This design was run with a modified .lib file in place of the original IHP SG13G2 PDK's. Gate delays, capacitances and power were changed (see the excerpt below), so these are not the results of the original IHP SG13G2. The PDK's .lef, .gds and wire RC files are unchanged.

--- src/rtl/ldpc_frame_feeder_pkg.sv ---
// ldpc_frame_feeder_pkg
//   Shared definitions for the LDPC frame feeder:
//   - CNT_W       : width of the per-frame byte counter
//   - state_t     : feeder FSM state encoding
//   - k_bytes()   : MODCOD -> K (information bytes per BBFRAME, Kldpc/8)
package ldpc_frame_feeder_pkg;

    localparam int CNT_W = 13;

    typedef enum logic [1:0] {
        ST_IDLE   = 2'd0,
        ST_STREAM = 2'd1,
        ST_PAD    = 2'd2,
        ST_GAP    = 2'd3
    } state_t;

    // Unlisted MODCODs (0, 1, 29-31) fall back to the rate 1/4 frame.
    function automatic logic [CNT_W-1:0] k_bytes(input logic [4:0] modcod);
        logic [CNT_W-1:0] k;
        case (modcod)
            5'd2:                          k = 13'd2700;
            5'd3:                          k = 13'd3240;
            5'd4:                          k = 13'd4050;
            5'd5, 5'd12:                   k = 13'd4860;
            5'd6, 5'd13, 5'd18:            k = 13'd5400;
            5'd7, 5'd14, 5'd19, 5'd24:     k = 13'd6075;
            5'd8, 5'd20, 5'd25:            k = 13'd6480;
            5'd9, 5'd15, 5'd21, 5'd26:     k = 13'd6750;
            5'd10, 5'd16, 5'd22, 5'd27:    k = 13'd7200;
            5'd11, 5'd17, 5'd23, 5'd28:    k = 13'd7290;
            default:                       k = 13'd2025;
        endcase
        return k;
    endfunction

endpackage

--- src/rtl/ldpc_frame_feeder.sv ---
// ldpc_frame_feeder
//   Feeds BBFRAME information bytes into an LDPC encoder. Each frame is
//   exactly K bytes (K chosen by the MODCOD sampled with the SOF byte);
//   a frame cut short by a new SOF is zero-padded to K bytes.
//
// Ports
//   clk, rst_n        clock, async active-low reset
//   s_sof/s_modcod/s_data/s_valid/s_ready   upstream byte stream
//   enc_rdy           encoder idle, waiting for SOF
//   enc_sof/enc_modcod/enc_din/enc_din_valid   encoder-side byte stream
//   busy              frame in progress
//   frame_done        pulse with the K-th byte
//   err_early_sof     pulse when a frame is truncated by a new SOF
//   err_no_sof        pulse when a non-SOF byte is dropped in IDLE
//
// state  | meaning
// -------+-----------------------------------------------------------
// IDLE   | waiting for an SOF byte while the encoder reports ready
// STREAM | forwarding upstream bytes, counting down to K
// PAD    | frame truncated; issuing zero bytes until K are out
// GAP    | frame complete; waiting for enc_rdy to fall and rise again
module ldpc_frame_feeder
    import ldpc_frame_feeder_pkg::*;
(
    input  logic       clk,
    input  logic       rst_n,
    input  logic       s_sof,
    input  logic [4:0] s_modcod,
    input  logic [7:0] s_data,
    input  logic       s_valid,
    output logic       s_ready,
    input  logic       enc_rdy,
    output logic       enc_sof,
    output logic [4:0] enc_modcod,
    output logic [7:0] enc_din,
    output logic       enc_din_valid,
    output logic       busy,
    output logic       frame_done,
    output logic       err_early_sof,
    output logic       err_no_sof
);

    state_t           state_q, state_d;
    logic [CNT_W-1:0] cnt_q, cnt_d;
    logic             seen_low_q, seen_low_d;
    logic             ready_c;

    logic             sof_d, dv_d, busy_d, done_d, early_d, nosof_d;
    logic [7:0]       din_d;
    logic [4:0]       mc_d;

    // Reset gating keeps s_ready low while rst_n is asserted.
    assign s_ready = ready_c & rst_n;

    always_comb begin
        state_d    = state_q;
        cnt_d      = cnt_q;
        seen_low_d = seen_low_q;
        ready_c    = 1'b0;
        sof_d      = 1'b0;
        dv_d       = 1'b0;
        din_d      = enc_din;
        mc_d       = enc_modcod;
        done_d     = 1'b0;
        early_d    = 1'b0;
        nosof_d    = 1'b0;

        case (state_q)
            ST_IDLE: begin
                // An SOF byte is held upstream until the encoder is ready.
                ready_c = ~(s_valid & s_sof & ~enc_rdy);
                if (s_valid && ready_c) begin
                    if (s_sof) begin
                        sof_d      = 1'b1;
                        dv_d       = 1'b1;
                        din_d      = s_data;
                        mc_d       = s_modcod;
                        cnt_d      = k_bytes(s_modcod) - 13'd1;
                        seen_low_d = 1'b0;
                        state_d    = ST_STREAM;
                    end else begin
                        nosof_d = 1'b1;
                    end
                end
            end

            ST_STREAM: begin
                // A new SOF is refused so it can open the next frame later.
                ready_c    = ~(s_valid & s_sof);
                seen_low_d = seen_low_q | ~enc_rdy;
                if (s_valid) begin
                    if (s_sof) begin
                        early_d = 1'b1;
                        state_d = ST_PAD;
                    end else begin
                        dv_d  = 1'b1;
                        din_d = s_data;
                        if (cnt_q != '0) begin
                            cnt_d = cnt_q - 13'd1;
                        end
                        if (cnt_q <= 13'd1) begin
                            done_d  = 1'b1;
                            state_d = ST_GAP;
                        end
                    end
                end
            end

            ST_PAD: begin
                seen_low_d = seen_low_q | ~enc_rdy;
                dv_d       = 1'b1;
                din_d      = 8'h00;
                if (cnt_q != '0) begin
                    cnt_d = cnt_q - 13'd1;
                end
                if (cnt_q <= 13'd1) begin
                    done_d  = 1'b1;
                    state_d = ST_GAP;
                end
            end

            ST_GAP: begin
                // Leave only after the encoder has dropped and re-raised
                // enc_rdy, so a new SOF never lands on a busy encoder.
                if (!enc_rdy) begin
                    seen_low_d = 1'b1;
                end else if (seen_low_q) begin
                    state_d = ST_IDLE;
                end
            end

            default: begin
                state_d = ST_IDLE;
            end
        endcase

        busy_d = (state_d != ST_IDLE);
    end

    always_ff @(posedge clk or negedge rst_n) begin
        if (!rst_n) begin
            state_q       <= ST_IDLE;
            cnt_q         <= '0;
            seen_low_q    <= 1'b0;
            enc_sof       <= 1'b0;
            enc_modcod    <= '0;
            enc_din       <= '0;
            enc_din_valid <= 1'b0;
            busy          <= 1'b0;
            frame_done    <= 1'b0;
            err_early_sof <= 1'b0;
            err_no_sof    <= 1'b0;
        end else begin
            state_q       <= state_d;
            cnt_q         <= cnt_d;
            seen_low_q    <= seen_low_d;
            enc_sof       <= sof_d;
            enc_modcod    <= mc_d;
            enc_din       <= din_d;
            enc_din_valid <= dv_d;
            busy          <= busy_d;
            frame_done    <= done_d;
            err_early_sof <= early_d;
            err_no_sof    <= nosof_d;
        end
    end

endmodule

--- config.mk ---
export PLATFORM = ihp-sg13g2
export DESIGN_NAME = ldpc_frame_feeder
export DESIGN_NICKNAME = d
export VERILOG_FILES = /design/src/rtl/ldpc_frame_feeder_pkg.sv /design/src/rtl/ldpc_frame_feeder.sv
export SDC_FILE = /design/constraint.sdc
export NUM_CORES = 1
export LEC_CHECK = 0
export BUFFER_PORTS_ARGS = -buffer_cell sg13g2_buf_2
export CORE_MARGIN = 35
export CORE_UTILIZATION = 30
export CTS_CLUSTER_SIZE = 5
export DETAILED_ROUTE_END_ITERATION = 10
export GPL_TIMING_DRIVEN = 0
export LIB_FILES = /design/modified/sg13g2_stdcell_typ_1p20V_25C.lib
export PLACE_DENSITY = 0.52
export SLEW_MARGIN = 10
export SYNTH_ARGS = -nofsm -noshare
export SYNTH_HDL_FRONTEND = slang
export SYNTH_SLANG_ARGS = --single-unit
export TNS_END_PERCENT = 5
--- constraint.sdc ---
create_clock -name clk -period 1.5 [get_ports clk]
set_input_delay 0.075 -clock clk [delete_from_list [all_inputs] [get_ports clk]]
set_output_delay 0.075 -clock clk [all_outputs]
set_load 0.03 [all_outputs]
--- ihp-sg13g2_excerpts/config.mk ---
# Some lines of ihp-sg13g2/config.mk
# A value set with ?= is a default, which the design's own settings replace.
export DONT_USE_CELLS += \
sg13g2_lgcp_1 \
sg13g2_sighold \
sg13g2_slgcp_1 \
sg13g2_dfrbp_2
export CORE_MARGIN ?= 17.5
export PLACE_DENSITY ?= 0.65
export MIN_ROUTING_LAYER    ?= Metal2
export MAX_ROUTING_LAYER    ?= Metal5
--- ihp-sg13g2_excerpts/tech.lef ---
# Some lines of ihp-sg13g2/lef/sg13g2_tech.lef
LAYER Metal2
  TYPE ROUTING ;
  DIRECTION VERTICAL ;
  PITCH 0.48 ;
  WIDTH 0.20 ;
END Metal2
LAYER Metal3
  TYPE ROUTING ;
  DIRECTION HORIZONTAL ;
  PITCH 0.42 ;
  WIDTH 0.20 ;
END Metal3
LAYER Metal4
  TYPE ROUTING ;
  DIRECTION VERTICAL ;
  PITCH 0.48 ;
  WIDTH 0.20 ;
END Metal4
LAYER Metal5
  TYPE ROUTING ;
  DIRECTION HORIZONTAL ;
  PITCH 0.42 ;
  WIDTH 0.20 ;
END Metal5
# Some lines of ihp-sg13g2/lef/sg13g2_stdcell.lef
SITE CoreSite
  CLASS CORE ;
  SIZE 0.48 BY 3.78 ;
END CoreSite
--- ihp-sg13g2_excerpts/setRC.tcl ---
# Some lines of ihp-sg13g2/setRC.tcl
# Resistance in kohm and capacitance in pF, per um of wire. Final timing uses extracted values instead.
set_layer_rc -layer Metal2 -resistance 2.53519E-03 -capacitance 1.69121E-04
set_layer_rc -layer Metal3 -resistance 1.54329E-03 -capacitance 1.82832E-04
set_layer_rc -layer Metal4 -resistance 6.31424E-04 -capacitance 1.66454E-04
set_layer_rc -layer Metal5 -resistance 6.84051E-04 -capacitance 8.57431E-05
set_wire_rc -signal -resistance 2.07259E-03 -capacitance 1.73072E-04
set_wire_rc -clock -resistance 2.48603E-03 -capacitance 1.44812E-04
--- ihp-sg13g2_excerpts/modified/cells.lib ---
/* modified .lib (not the original values) */
/* Excerpt of the modified library that the flow read. It holds, for a selection of cell families,
   the type with the most instances after synthesis of run 1. It also covers part of the worst setup
   path after synthesis of run 1. Some of that path's arcs have their delay table, with only the
   index points near the path's slews and loads. Where several tables fit an arc's edges, the
   slowest sets its delay; tables that set no delay on this path are left out. Further tables are
   examples, with their first few index points only. Other cells, attributes and tables are omitted.
   */
/* /design/modified/sg13g2_stdcell_typ_1p20V_25C.lib (modified) */
library (sg13g2_stdcell_typ_1p20V_25C) {
  delay_model : table_lookup;
  capacitive_load_unit (1,pf);
  leakage_power_unit : "1pW";
  time_unit : "1ns";
  voltage_unit : "1V";
  nom_voltage : 1.2;
  power_lut_template (POWER_7x7ds1) {
    variable_1 : input_transition_time;
    variable_2 : total_output_net_capacitance;
  }
  lu_table_template (TIMING_DELAY_7x7ds1) {
    variable_1 : input_net_transition;
    variable_2 : total_output_net_capacitance;
  }
  power_lut_template (passive_POWER_7x1ds1) {
    variable_1 : input_transition_time;
  }
  cell (sg13g2_a21oi_1) {
    area : 9.072;
    cell_leakage_power : 132.793;
    pin (Y) {
      direction : "output";
      function : "!((A1*A2)+B1)";
    }
    pin (A1) {
      direction : "input";
      capacitance : 0.00373726;
    }
    pin (A2) {
      direction : "input";
      capacitance : 0.00378137;
    }
    pin (B1) {
      direction : "input";
      capacitance : 0.00356908;
    }
  }
  cell (sg13g2_a221oi_1) {
    area : 14.5152;
    pin (Y) {
      direction : "output";
      function : "!((A1*A2)+(B1*B2)+C1)";
      timing () {
        related_pin : "C1";
        timing_sense : negative_unate;
        timing_type : combinational;
        when : "(!A1 * !A2 * B1 * !B2)";
        cell_fall (TIMING_DELAY_7x7ds1) {
          index_1 ("0.0186, 0.0966");
          index_2 ("0.001, 0.0234");
          values ( \
            "0.0251661, 0.0766591", \
            "0.0502462, 0.123242" \
          );
        }
      }
    }
    pin (A1) {
      direction : "input";
      capacitance : 0.00367852;
    }
    pin (A2) {
      direction : "input";
      capacitance : 0.00372306;
    }
    pin (B1) {
      direction : "input";
      capacitance : 0.00362642;
    }
    pin (B2) {
      direction : "input";
      capacitance : 0.00374553;
    }
    pin (C1) {
      direction : "input";
      capacitance : 0.00354132;
    }
  }
  cell (sg13g2_and2_1) {
    area : 9.072;
    cell_leakage_power : 165.132;
    pin (X) {
      direction : "output";
      function : "(A*B)";
      timing () {
        related_pin : "A";
        timing_sense : positive_unate;
        timing_type : combinational;
        cell_rise (TIMING_DELAY_7x7ds1) {
          index_1 ("0.0186, 0.0966, 0.174");
          index_2 ("0.001, 0.0234, 0.039");
          values ( \
            "0.0709383, 0.144538, 0.1913", \
            "0.105381, 0.180022, 0.226703", \
            "0.127984, 0.203509, 0.250431" \
          );
        }
      }
    }
    pin (A) {
      direction : "input";
      capacitance : 0.00277139;
    }
    pin (B) {
      direction : "input";
      capacitance : 0.00276437;
    }
  }
  cell (sg13g2_buf_1) {
    area : 7.2576;
    cell_leakage_power : 125.761;
    pin (X) {
      direction : "output";
      function : "A";
    }
    pin (A) {
      direction : "input";
      capacitance : 0.00312348;
    }
  }
  cell (sg13g2_buf_8) {
    area : 23.5872;
    pin (X) {
      direction : "output";
      function : "A";
      timing () {
        related_pin : "A";
        timing_sense : positive_unate;
        timing_type : combinational;
        cell_rise (TIMING_DELAY_7x7ds1) {
          index_1 ("0.0966, 0.174, 0.3294");
          index_2 ("0.001, 0.1872");
          values ( \
            "0.133023, 0.238127", \
            "0.167952, 0.275844", \
            "0.218458, 0.332688" \
          );
        }
      }
    }
    pin (A) {
      direction : "input";
      capacitance : 0.0118208;
    }
  }
  cell (sg13g2_dfrbpq_1) {
    area : 48.9888;
    cell_leakage_power : 444.149;
    pin (Q) {
      direction : "output";
      function : "IQ";
      timing () {
        related_pin : "CLK";
        timing_sense : non_unate;
        timing_type : rising_edge;
        cell_rise (TIMING_DELAY_7x7ds1) {
          index_1 ("0.0186, 0.0966");
          index_2 ("0.001, 0.0234");
          values ( \
            "0.203206, 0.288023", \
            "0.252048, 0.337613" \
          );
        }
      }
    }
    pin (CLK) {
      direction : "input";
      capacitance : 0.00368367;
      internal_power () {
        rise_power (passive_POWER_7x1ds1) {
          index_1 ("0.0186, 0.0966, 0.174");
          values ( \
            "0.0226459, 0.021854, 0.0219081" \
          );
        }
      }
    }
    pin (D) {
      direction : "input";
      capacitance : 0.00188809;
    }
    pin (RESET_B) {
      direction : "input";
      capacitance : 0.00676526;
    }
    ff (IQ,IQN) {
      clear : "RESET_B'";
      clocked_on : "CLK";
      next_state : "D";
    }
  }
  cell (sg13g2_inv_1) {
    area : 5.4432;
    cell_leakage_power : 58.593;
    pin (Y) {
      direction : "output";
      function : "!(A)";
      timing () {
        related_pin : "A";
        timing_sense : negative_unate;
        timing_type : combinational;
        cell_rise (TIMING_DELAY_7x7ds1) {
          index_1 ("0.0186, 0.0966");
          index_2 ("0.001, 0.0234");
          values ( \
            "0.0232381, 0.0959335", \
            "0.0450117, 0.143938" \
          );
        }
      }
    }
    pin (A) {
      direction : "input";
      capacitance : 0.00309685;
    }
  }
  cell (sg13g2_mux2_1) {
    area : 18.144;
    cell_leakage_power : 179.827;
    pin (X) {
      direction : "output";
      function : "(!S*A0)+(S*A1)";
      timing () {
        related_pin : "A0";
        timing_sense : positive_unate;
        timing_type : combinational;
        cell_rise (TIMING_DELAY_7x7ds1) {
          index_1 ("0.0186, 0.0966");
          index_2 ("0.001, 0.0234");
          values ( \
            "0.101869, 0.192928", \
            "0.147661, 0.239148" \
          );
        }
      }
    }
    pin (A0) {
      direction : "input";
      capacitance : 0.00266933;
    }
    pin (A1) {
      direction : "input";
      capacitance : 0.00276923;
    }
    pin (S) {
      direction : "input";
      capacitance : 0.0048483;
    }
  }
  cell (sg13g2_nand2_1) {
    area : 7.2576;
    cell_leakage_power : 61.7467;
    pin (Y) {
      direction : "output";
      function : "!(A*B)";
      timing () {
        related_pin : "A";
        timing_sense : negative_unate;
        timing_type : combinational;
        cell_rise (TIMING_DELAY_7x7ds1) {
          index_1 ("0.0186, 0.0966");
          index_2 ("0.001, 0.0234");
          values ( \
            "0.029079, 0.111181", \
            "0.0559432, 0.165777" \
          );
        }
      }
      internal_power () {
        related_pin : "B";
        rise_power (POWER_7x7ds1) {
          index_1 ("0.0186, 0.0966");
          index_2 ("0.001, 0.0234");
          values ( \
            "0.00210997, 0.00226955", \
            "0.00194495, 0.00212231" \
          );
        }
      }
    }
    pin (A) {
      direction : "input";
      capacitance : 0.00285707;
    }
    pin (B) {
      direction : "input";
      capacitance : 0.00294834;
    }
  }
  cell (sg13g2_nor2_1) {
    area : 7.2576;
    cell_leakage_power : 47.2664;
    pin (Y) {
      direction : "output";
      function : "!(A+B)";
    }
    pin (A) {
      direction : "input";
      capacitance : 0.00297987;
    }
    pin (B) {
      direction : "input";
      capacitance : 0.00286068;
    }
  }
  cell (sg13g2_nor4_2) {
    area : 21.7728;
    pin (Y) {
      direction : "output";
      function : "!(A+B+C+D)";
      timing () {
        related_pin : "C";
        timing_sense : negative_unate;
        timing_type : combinational;
        cell_rise (TIMING_DELAY_7x7ds1) {
          index_1 ("0.0186, 0.0966");
          index_2 ("0.001, 0.0468, 0.078");
          values ( \
            "0.104298, 0.417817, 0.628081", \
            "0.131288, 0.447597, 0.658497" \
          );
        }
      }
    }
    pin (A) {
      direction : "input";
      capacitance : 0.0056437;
    }
    pin (B) {
      direction : "input";
      capacitance : 0.00560282;
    }
    pin (C) {
      direction : "input";
      capacitance : 0.00555862;
    }
    pin (D) {
      direction : "input";
      capacitance : 0.00542329;
    }
  }
  cell (sg13g2_o21ai_1) {
    area : 9.072;
    cell_leakage_power : 92.4472;
    pin (Y) {
      direction : "output";
      function : "!((A1+A2)*B1)";
      timing () {
        related_pin : "A1";
        timing_sense : negative_unate;
        timing_type : combinational;
        cell_rise (TIMING_DELAY_7x7ds1) {
          index_1 ("0.0186, 0.0966");
          index_2 ("0.001, 0.0234, 0.039");
          values ( \
            "0.0969202, 0.324259, 0.479927", \
            "0.138255, 0.371246, 0.527324" \
          );
        }
      }
      internal_power () {
        related_pin : "B1";
        rise_power (POWER_7x7ds1) {
          index_1 ("0.0186, 0.0966, 0.174");
          index_2 ("0.001, 0.0234, 0.039");
          values ( \
            "0.00205411, 0.00267701, 0.00266777", \
            "0.00186809, 0.00239073, 0.002438", \
            "0.00204793, 0.00221528, 0.00238067" \
          );
        }
      }
    }
    pin (A1) {
      direction : "input";
      capacitance : 0.00401214;
    }
    pin (A2) {
      direction : "input";
      capacitance : 0.00397531;
    }
    pin (B1) {
      direction : "input";
      capacitance : 0.00381946;
    }
  }
  cell (sg13g2_or2_1) {
    area : 9.072;
    cell_leakage_power : 80.4265;
    pin (X) {
      direction : "output";
      function : "(A+B)";
    }
    pin (A) {
      direction : "input";
      capacitance : 0.00340687;
    }
    pin (B) {
      direction : "input";
      capacitance : 0.00317003;
    }
  }
  cell (sg13g2_or3_1) {
    area : 12.7008;
    pin (X) {
      direction : "output";
      function : "(A+B+C)";
      timing () {
        related_pin : "C";
        timing_sense : positive_unate;
        timing_type : combinational;
        cell_rise (TIMING_DELAY_7x7ds1) {
          index_1 ("0.0966, 0.174");
          index_2 ("0.001, 0.0234");
          values ( \
            "0.127853, 0.220342", \
            "0.15928, 0.253402" \
          );
        }
      }
    }
    pin (A) {
      direction : "input";
      capacitance : 0.00358004;
    }
    pin (B) {
      direction : "input";
      capacitance : 0.00348813;
    }
    pin (C) {
      direction : "input";
      capacitance : 0.00331625;
    }
  }
  cell (sg13g2_xnor2_1) {
    area : 14.5152;
    cell_leakage_power : 196.715;
    pin (Y) {
      direction : "output";
      function : "!(A^B)";
      timing () {
        related_pin : "A";
        timing_sense : non_unate;
        timing_type : combinational;
        cell_rise (TIMING_DELAY_7x7ds1) {
          index_1 ("0.0186, 0.0966");
          index_2 ("0.001, 0.0234");
          values ( \
            "0.0674512, 0.231155", \
            "0.101603, 0.271043" \
          );
        }
      }
    }
    pin (A) {
      direction : "input";
      capacitance : 0.00579044;
    }
    pin (B) {
      direction : "input";
      capacitance : 0.00524096;
    }
  }
}
The following results are with the modified .lib, not the original.
== After elaboration in Yosys (flattened, before gate mapping) ==
Memories as Yosys holds them, arrays and structs flattened.
Index checks and enable logic that the tools add are counted.
W data, S select, Z words.
Storage, ports and cells
  flip-flop bits (word level): 35
  word-level logic and storage cells: 80
  bits in read-only memories: 416
  output and inout port bits: 20
  bits in writable memories: 0
  bits in latches: 0
  input port bits: 18
  memories: 1
Cells by class
  shift operators: 0
  eq/ne operators: 8
  bitwise operators: 7
  multiply operators: 0
  reduce and logical (&&, ||, !) cells: 9
  order comparisons: 1
  div/mod/pow operators: 0
  $add $sub $neg: 2
  mux-type cells: 41
Memory list
  (no name shown): depth 32, bits a word 13, read ports 1, clocked after memory_dff 0, wr ports 0, RTL line ldpc_frame_feeder_pkg.sv:20  | case (modcod)
Operators by type and width (number)
  $mux W13: 8
  $pmux W13 S3: 1
  $mux W8: 4
  $sub A13 B1 Y13 const B: 2
  $pmux W8 S3: 1
  $mux W1: 15
  $mux W2: 7
  $le A13 B1 Y1 const B: 1
  $reduce_bool A13 Y1: 1
  $ne A2 B2 Y1 const B: 5
  $pmux W2 S4: 1
  $pmux W1 S3: 2
  $reduce_and A3 Y1: 2
  $reduce_and A5 Y1: 1
  $eq A2 B2 Y1 const B: 2
  $pmux W1 S2: 2
  $and A1 B1 Y1: 3
  $not A1 Y1: 3
  $reduce_bool A3 Y1: 1
  $eq A2 B1 Y1 const B: 1
  $logic_not A2 Y1: 1
  $reduce_bool A2 Y1: 1
  $reduce_or A2 Y1: 1
  $logic_and A1 B1 Y1: 1
  $or A1 B1 Y1: 1

== Logic depth before layout (Yosys ltp) ==
Gate-level depths: netlist of run 1.
  depth after elaboration: 10
  gate-level depth with buffers: 8
  depth with buffers taken out: 5

== Worst setup path after synthesis of run 1 ==
Ideal clock, no wire load.
  path kind: register to register
  from: reg state_q[1]
  to: reg cnt_q[11]
  data required time: 1.344 ns
  buffers on the path: 3
  clock period less this slack: 1.493 ns
  stages on the path, launching flop included: 9
  slack: 0.007 ns
  setup time: 0.156 ns
  arrival: 1.337 ns
  path through: dfrbpq_1 buf_8 nor2b_1 a221oi_1 buf_4 a21o_2 buf_8 nor4_2 or3_1
On the way
  longest elaborated chain between the ends: 3
  elaborated cells between the ends (all ways): 10
  those cells by class: 6 x eq/ne; 1 x mux; 3 x reduce/logical
Ends and longest elaborated chain
  start: declaration: RTL line ldpc_frame_feeder.sv:43  | state_t state_q, state_d;
  start signal: assignment: RTL line ldpc_frame_feeder.sv:154  | state_q <= state_d;
  $eq A2 B1 Y1, or another cell as far along: RTL line ldpc_frame_feeder.sv:68  | case (state_q)
  $ne A2 B2 Y1 (no source line) or $reduce_bool A3 Y1 (tied branches)
  $reduce_and A5 Y1 (no source line)
  end signal: assignment: RTL line ldpc_frame_feeder.sv:155  | cnt_q <= cnt_d;
  end: declaration: RTL line ldpc_frame_feeder.sv:44  | logic [CNT_W-1:0] cnt_q, cnt_d;
Several ways; a longest one is shown, not always the timed one.
A chain may end at the register's enable or synchronous reset.

== Worst setup path in the final report of run 1 ==
  from: reg state_q[0]
  to: reg cnt_q[2]
The elaborated chain is that of the path after synthesis.

== Cells and area after synthesis of run 1, for the excerpt's cell types ==
Cells by type
  o21ai_1: number 47, area of all instances 426.4 sq um
  dfrbpq_1: number 35, area of all instances 1714.6 sq um
  nand2_1: number 35, area of all instances 254.0 sq um
  a21oi_1: number 25, area of all instances 226.8 sq um
  nor2_1: number 24, area of all instances 174.2 sq um
  a221oi_1: number 10, area of all instances 145.2 sq um
  buf_1: number 10, area of all instances 72.6 sq um
  inv_1: number 10, area of all instances 54.4 sq um
  and2_1: number 9, area of all instances 81.6 sq um
  mux2_1: number 6, area of all instances 108.9 sq um
  or2_1: number 5, area of all instances 45.4 sq um
  buf_8: number 2, area of all instances 47.2 sq um
  nor4_2: number 1, area of all instances 21.8 sq um
  xnor2_1: number 1, area of all instances 14.5 sq um
  or3_1: number 1, area of all instances 12.7 sq um
  types not in the excerpt (16): number 90, area of all instances 944.9 sq um
  total: number 311, area of all instances 4345.1 sq um

== Worst setup path after synthesis of run 1, arc by arc ==
Ideal clock, no wire load.
Start of the path
  path kind: register to register
  clock arrival at the launching flip-flop: 0.0000 ns
Arcs
  dfrbpq_1: pins CLK->Q, edges rise->rise, slew at the input 0.0000 ns, fanout 3, output load 0.0209 pF, arc delay 0.2669 ns
  buf_8: pins A->X, edges rise->rise, slew at the input 0.1218 ns, fanout 10, output load 0.0350 pF, arc delay 0.1638 ns
  nor2b_1: pins B_N->Y, edges rise->rise, slew at the input 0.0501 ns, fanout 2, output load 0.0073 pF, arc delay 0.1395 ns
  a221oi_1: pins C1->Y, edges rise->fall, slew at the input 0.0960 ns, fanout 1, output load 0.0049 pF, arc delay 0.0627 ns
  buf_4: pins A->X, edges fall->fall, slew at the input 0.0818 ns, fanout 7, output load 0.0239 pF, arc delay 0.1546 ns
  a21o_2: pins B1->X, edges fall->fall, slew at the input 0.0496 ns, fanout 1, output load 0.0116 pF, arc delay 0.1473 ns
  buf_8: pins A->X, edges fall->fall, slew at the input 0.0437 ns, fanout 9, output load 0.0368 pF, arc delay 0.1245 ns
  nor4_2: pins C->Y, edges fall->rise, slew at the input 0.0426 ns, fanout 1, output load 0.0034 pF, arc delay 0.1294 ns
  or3_1: pins C->X, edges rise->rise, slew at the input 0.1376 ns, fanout 1, output load 0.0019 pF, arc delay 0.1481 ns
End of the path
  arrival: 1.3368 ns
  data required time: 1.3443 ns
  slack: 0.0075 ns

The following results are with the modified .lib, not the original.
==> results.yml, run 1 <==
worst_setup_path:
  reg2reg_to: "cnt_q[2]"
  crit_end: "cnt_q[2]"
  endpoint_kind: "register"
  path_max_fanout: 8
  rrSetupSlack_ns: -0.16
  reg2reg_from: "state_q[0]"
  crit_arrival_ns: 1.87
  start_kind: "register"
  required_ns: 1.71
  r2r_cells: 8
  crit_type: "register to register"
  crit_path_start: "state_q[0]"
clock_tree:
  clock-root-buffer: "buf_4"
  cts_tree: "built"
  clk_pin_slew_ns: 0.07
  clk_path_buf_depth: 2
  numCtsBuffers: 9
  clock_latency_ns: 0.37
  cts_max_level: 3
  cts.sinks: 35
synthesis:
  synth_nets: 329
  ys_warn_count: 1
  avgSynthCellArea_um2: 13.97
  synth_ff_type: "dfrbpq_1"
  netlist_area_um2: 4345
  synth_seq_cells: 35
  synth-seq-area-share_pct: 39.46
  synthCells: 311
  ys_types: 31
detailed_routing:
  vias: 2692
  vias_per_cell: 6.425
  drt-initial-drc-count: 173
  drc: 0
  ant_nets: 0
  wl_mm: 11.64
  routedWlPerCell_um: 27.79
  first_pass_iters: 4
sta:
  finalClockSkew_ns: 0.008188
  timing.final.crit_share_pct: 110.8
  fmax_mhz: 601.6
  relSlewSlack_pct: 83.86
  min_period_ns: 1.662
  final-max-slew-violation-count: 0
  fin_tns_setup_ns: -2.540
  hold_violations: 0
  report.final.setup_viol: 27
  drv_fanout: 0
  tightest_slew_ns: 0.4048
  rsz0062_at_grt: "true"
  setup_ws_ns: -0.1621
finish:
  diodes: 0
  area_growth_syn_to_layout_pct: 32.15
  stdcell_area_um2: 5743
  final_nets: 434
  drive_gt1_share_pct: 23.63
global_routing:
  grt_usage_pct: 4.236
  grt_overflow: 0
  grt_pass1_wl_mm: 18.04
  grt_max_degree: 9
  antenna_found_initial: 0
  grt_pass1_vias: 2743
floorplanning:
  pin_count: 38
  core_um2: 14060
  die_w_um: 190.4
  nWellTaps: 0
  die_area_um2: 36240
  fp-row-count: 31
  initial_core_util_pct: 30.90
  die_h_um: 190.4
hold_path:
  whs_path_depth: 3
  hold_class: "input port to register"
status:
  outcome: "finished, violations left"
  failed_checks: "setup timing"
placement:
  globalplace.congestion: 0.5072
  portBuffers: 37
  place_area_um2: 4877
  dp_hpwl_mm: 8.737
  detailedPlace.worstSlack_ns: -0.6830
power:
  max-vdd-ir-drop_uv: 21020
  leakagePower_nw: 611.0
  p_per_area_nw_per_um2: 1259
job:
  drv_cap: 0
-- worst min path at each step --
stage | startpoint | endpoint | slack, ns
after detailed placement | s_sof | err_no_sof | 0.30
final | s_valid | state_q[1] | 0.03
after CTS | s_valid | state_q[1] | 0.009
after global placement | s_sof | err_no_sof | 0.30
after global routing | s_valid | state_q[1] | 0.01
after floorplan | s_sof | err_no_sof | 0.15
-- layer usage --
layer / vias up / global-route usage [%] / routed length (um)
Metal1: 1350 / - / -
Metal2: 1236 / 10.08 / 5618
Metal3: 101 / 7.099 / 5433
Metal4: 5 / 0.05980 / 566
Metal5: - / 0 / 25
-- timing repair --
action                     in CTS  in global routing
setup buffers                  17                  4
hold endpoints to repair       10                  0
pin swaps                      15                  7
hold buffers                   11                  0
setup endpoints to repair      30                 31
gates resized for setup        43                 17
-- synthesized netlist by cell type, types with 10 or more instances --
library cell	number	area share, %
a21oi_1	25	5.2
nand2b_1	14	2.9
a22oi_1	10	2.5
a221oi_1	10	3.3
inv_1	10	1.3
nand3_1	10	2.1
nand2_1	35	5.8
o21ai_1	47	9.8
nor3_1	12	2.5
nor2_1	24	4.0
buf_1	10	1.7
dfrbpq_1	35	39
-- area by class of cell --
class | instances | area [um2]
Fill cell | 902 | 8319
Sequential cell | 35 | 1718
Buffer | 19 | 217.7
Clock buffer | 14 | 176.0
Timing Repair Buffer | 96 | 1134
Inverter | 10 | 59.88
Multi-Input combinational cell | 245 | 2437
-- placed cells by master (no fill, tap or decap), types with 4 or more instances in the layout --
master	count
nand3_1	10
mux2_1	6
nor3_1	11
nor3_2	4
and2_1	8
a21o_1	8
nand2b_1	14
nand2_2	8
nor2_1	24
nand2_1	27
a21oi_1	22
a22oi_1	10
o21ai_1	47
nor2b_1	7
buf_8	10
buf_4	12
inv_1	9
dfrbpq_1	33
buf_16	4
nand4_1	4
a221oi_1	10
buf_2	49
buf_1	43
or2_1	5
dlygate4sd3_1	11
-- state kept, by name, indices dropped and copies added (netlist names) --
signal	cells
enc_din	8
enc_modcod	5
state_q	2
busy	1
cnt_q	13
err_early_sof	1
seen_low_q	1
frame_done	1
enc_din_valid	1
err_no_sof	1
enc_sof	1
-- worst max-delay path, cell delays in order, from the launching register on --
cell and delay, ns:
dfrbpq_2 0.29, buf_8 0.14, buf_16 0.11, nand2b_1 0.15, nor3_2 0.20, buf_8 0.19
nand2_2 0.06, a221oi_1 0.18, nand3b_1 0.17
-- report_power, final --
| group | switching, mW | internal (mW) |
|---|---|---|
| Clock | 0.286 | 0.299 |
| Combinational | 1.35 | 1.37 |
| Sequential | 0.209 | 3.71 |
| Total | 1.85 | 5.38 |
-- cells by family (layout without fill, tap and decap cells) --
logic type,after synthesis,count (layout),synth area share (%)
AND/OR/NAND/NOR,136,136,27.69
AO/OA/AOI/OAI,101,101,23.54
XOR/XNOR,2,2,0.6681
multiplexers,6,6,2.505
buffers and inverters,31,139,6.138
flip-flops,35,35,39.46
-- stage by stage --
step	total power, mW	util (%)	cells	hold WS [ns]
6_report	7.232	40.84	419	0.02837
5_1_grt	7.541	40.84	419	0.01126
4_1_cts	7.052	39.77	415	0.008790
3_5_place_dp	6.043	34.68	375	0.3034
3_3_place_gp	5.953	33.29	348	0.3041
2_1_floorplan	5.383	-	311	0.1497
(Power assumes the default switching activity.)
==> run 2, diff against run 1 <==
PLACE_DENSITY = unset   (was 0.52)
clock period = 1.7 ns   (was 1.5 ns; I/O delays follow)
The following results are with the modified .lib, not the original.
==> run 2 against run 1 <==
Net effect: the run still ends with setup timing unresolved; register-to-register slack better by 0.14 ns; first-iteration DRC count shrank 32%; clock power is 12% lower; clock skew about the same; setup slack gained 0.14 ns; clock-buffer cell count stayed put; die area unchanged; sequential cell count is the same; power is 13% lower; fmax down 3.4%; critical path depth grew 2; global-route usage is 0.21 points lower; critical endpoint is now cnt_q[11].
==> results.yml, run 2 (same netlist as run 1, synthesis figures left out) <==
detailed_routing:
  metal3_length_mm: 5.262
  routedWlPerCell_um: 26.61
  vias_per_cell: 6.423
  vias: 2704
  dr_wl_metal4_um: 558
  drc: 0
  drt-initial-drc-count: 118
  first_pass_iters: 4
  wl_mm: 11.20
  drt-metal2-wl_mm: 5.368
  ant_nets: 0
job:
  drv_cap: 0
floorplanning:
  initial_core_util_pct: 30.90
  pin_count: 38
  die_h_um: 190.4
  die_area_um2: 36240
  core_um2: 14060
  fp-row-count: 31
  nWellTaps: 0
  die_w_um: 190.4
status:
  failed_checks: "setup timing"
  outcome: "finished, violations left"
sta:
  hold_violations: 0
  fmax_mhz: 580.9
  final-max-slew-violation-count: 0
  finalClockSkew_ns: 0.007749
  tightest_slew_ns: 0.5920
  worst_hold_slack_ns: 0.06380
  relSlewSlack_pct: 76.39
  report.final.setup_viol: 2
  drv_fanout: 0
  min_period_ns: 1.721
  timing.final.crit_share_pct: 101.3
  setup_ws_ns: -0.02144
  rsz0062_at_grt: "true"
clock_tree:
  cts_max_level: 3
  cts.sinks: 35
  clk_pin_slew_ns: 0.07
  clock_latency_ns: 0.37
  cts_tree: "built"
  clk_path_buf_depth: 2
  numCtsBuffers: 9
  clock-root-buffer: "buf_4"
worst_setup_path:
  endpoint_kind: "register"
  critPathBufInv: 5
  required_ns: 1.92
  rrSetupSlack_ns: -0.02
  reg2reg_to: "cnt_q[11]"
  path_max_fanout: 8
  path_delay_family: "buffers and inverters"
  critPathSlowestCell: "dfrbpq_2"
  crit_type: "register to register"
  crit_arrival_ns: 1.95
  reg2reg_from: "state_q[1]"
  path_cells: "buf_8, buf_16, nor2b_2, a221oi_1, buf_4, a21o_2, buf_8, buf_16, nor4_2, or3_1"
  r2r_cells: 10
  start_kind: "register"
  max_stage_delay_ns: 0.29
global_routing:
  grt_max_degree: 9
  grt_overflow: 0
  grt_pass1_vias: 2585
  grt_pass1_wl_mm: 17.12
  grt_usage_pct: 4.023
  antenna_found_initial: 0
power:
  max-vdd-ir-drop_uv: 16160
  p_per_area_nw_per_um2: 1110
  power.share.switching_pct: 25.36
  seq_power_share_pct: 54.8
  power.internal_mw: 4.697
  p_total_mw: 6.294
  switching_power_mw: 1.596
  clockPowerShare_pct: 8.2
  leakagePower_nw: 619.4
  power_frac_comb_pct: 37.0
finish:
  largest_registers: "cnt_q: 13 flops, enc_din: 8 flops, enc_modcod: 5 flops"
  top_register: "cnt_q"
  diodes: 0
  final_cell_mix: "buf_2, o21ai_1, buf_1, nand2_1, dfrbpq_1"
  final_common_cell: "buf_2"
  drive_gt1_share_pct: 20.90
  final_nets: 436
  area_growth_syn_to_layout_pct: 30.48
  largest_reg_flops: 13
placement:
  portBuffers: 37
  globalplace.congestion: 0.5013
  dp_hpwl_mm: 8.425
hold_path:
  min_to: "busy"
  hold_class: "input port to register"
  whs_path_depth: 3
  holdCritStartpoint: "enc_rdy"
-- run 2: cell count changes in the layout (fill, tap and decap cells not counted), sizes merged --
cell         change
buf              +1
dlygate4sd3      +1
-- run 2: layer usage --
layer   vias up  track usage, %  share of wire, %
Metal5        -               0              0.11
Metal4        2               0               5.0
Metal3      109           6.728                47
Metal2     1240           9.652                48
Metal1     1353               -                 -
-- run 2: how the worst max path moves through the flow --
stage / slack, ns / startpoint / end / cells past startpoint
2_1_floorplan: 0.21 / state_q[1] / cnt_q[11] / 8
3_3_place_gp: -0.05 / state_q[1] / cnt_q[7] / 6
3_5_place_dp: -0.48 / state_q[1] / cnt_q[2] / 10
4_1_cts: -0.01 / state_q[0] / cnt_q[2] / 9
5_1_grt: -0.11 / state_q[0] / cnt_q[2] / 9
6_report: -0.02 / state_q[1] / cnt_q[11] / 10
-- run 2: metrics by stage --
| step | std cells | cell area [um2] | setup WS (ns) | setup TNS, ns | utilization, % |
|---|---|---|---|---|---|
| finish | 421 | 5670 | -0.02144 | -0.03694 | 40.32 |
| global route | 421 | 5670 | -0.1113 | -0.9025 | 40.32 |
| CTS | 414 | 5483 | -0.01467 | -0.05007 | 38.99 |
| detailed placement | 375 | 4877 | -0.4811 | -6.932 | 34.68 |
| global placement | 348 | 4681 | -0.04891 | -0.1469 | 33.29 |
| floorplan | 311 | 4345 | 0.2075 | 0 | - |
-- run 2: final cells by class --
cell class              instances  area, um2
fillers                       893       8392
repair buffers                 96       1105
multi-input cells             245       2395
clock buffers                  14      176.0
flip-flops and latches         35       1718
inverters                      10      54.43
plain buffers                  21      221.4
-- run 2: power by group through the flow --
| stage | registers, mW | clock network, mW | logic [mW] |
|---|---|---|---|
| finish | 3.45 | 0.515 | 2.33 |
| global route | 3.47 | 0.559 | 2.51 |
| CTS | 3.44 | 0.522 | 2.11 |
| detailed placement | 3.47 | 0 | 1.84 |
| global placement | 3.47 | 0 | 1.75 |
| floorplan | 3.60 | 0 | 1.15 |
-- run 2: worst min-delay path: stages --
cell,delay (ns)
buf_2,0.11
nand4_1,0.07
a21o_1,0.11
-- run 2: what timing repair did --
action	in CTS	in global routing
hold endpoints to repair	11	0
hold buffers	12	0
setup buffers	13	8
gates resized for setup	26	18
pin swaps	5	10
setup endpoints to repair	25	20
cloned	0	0
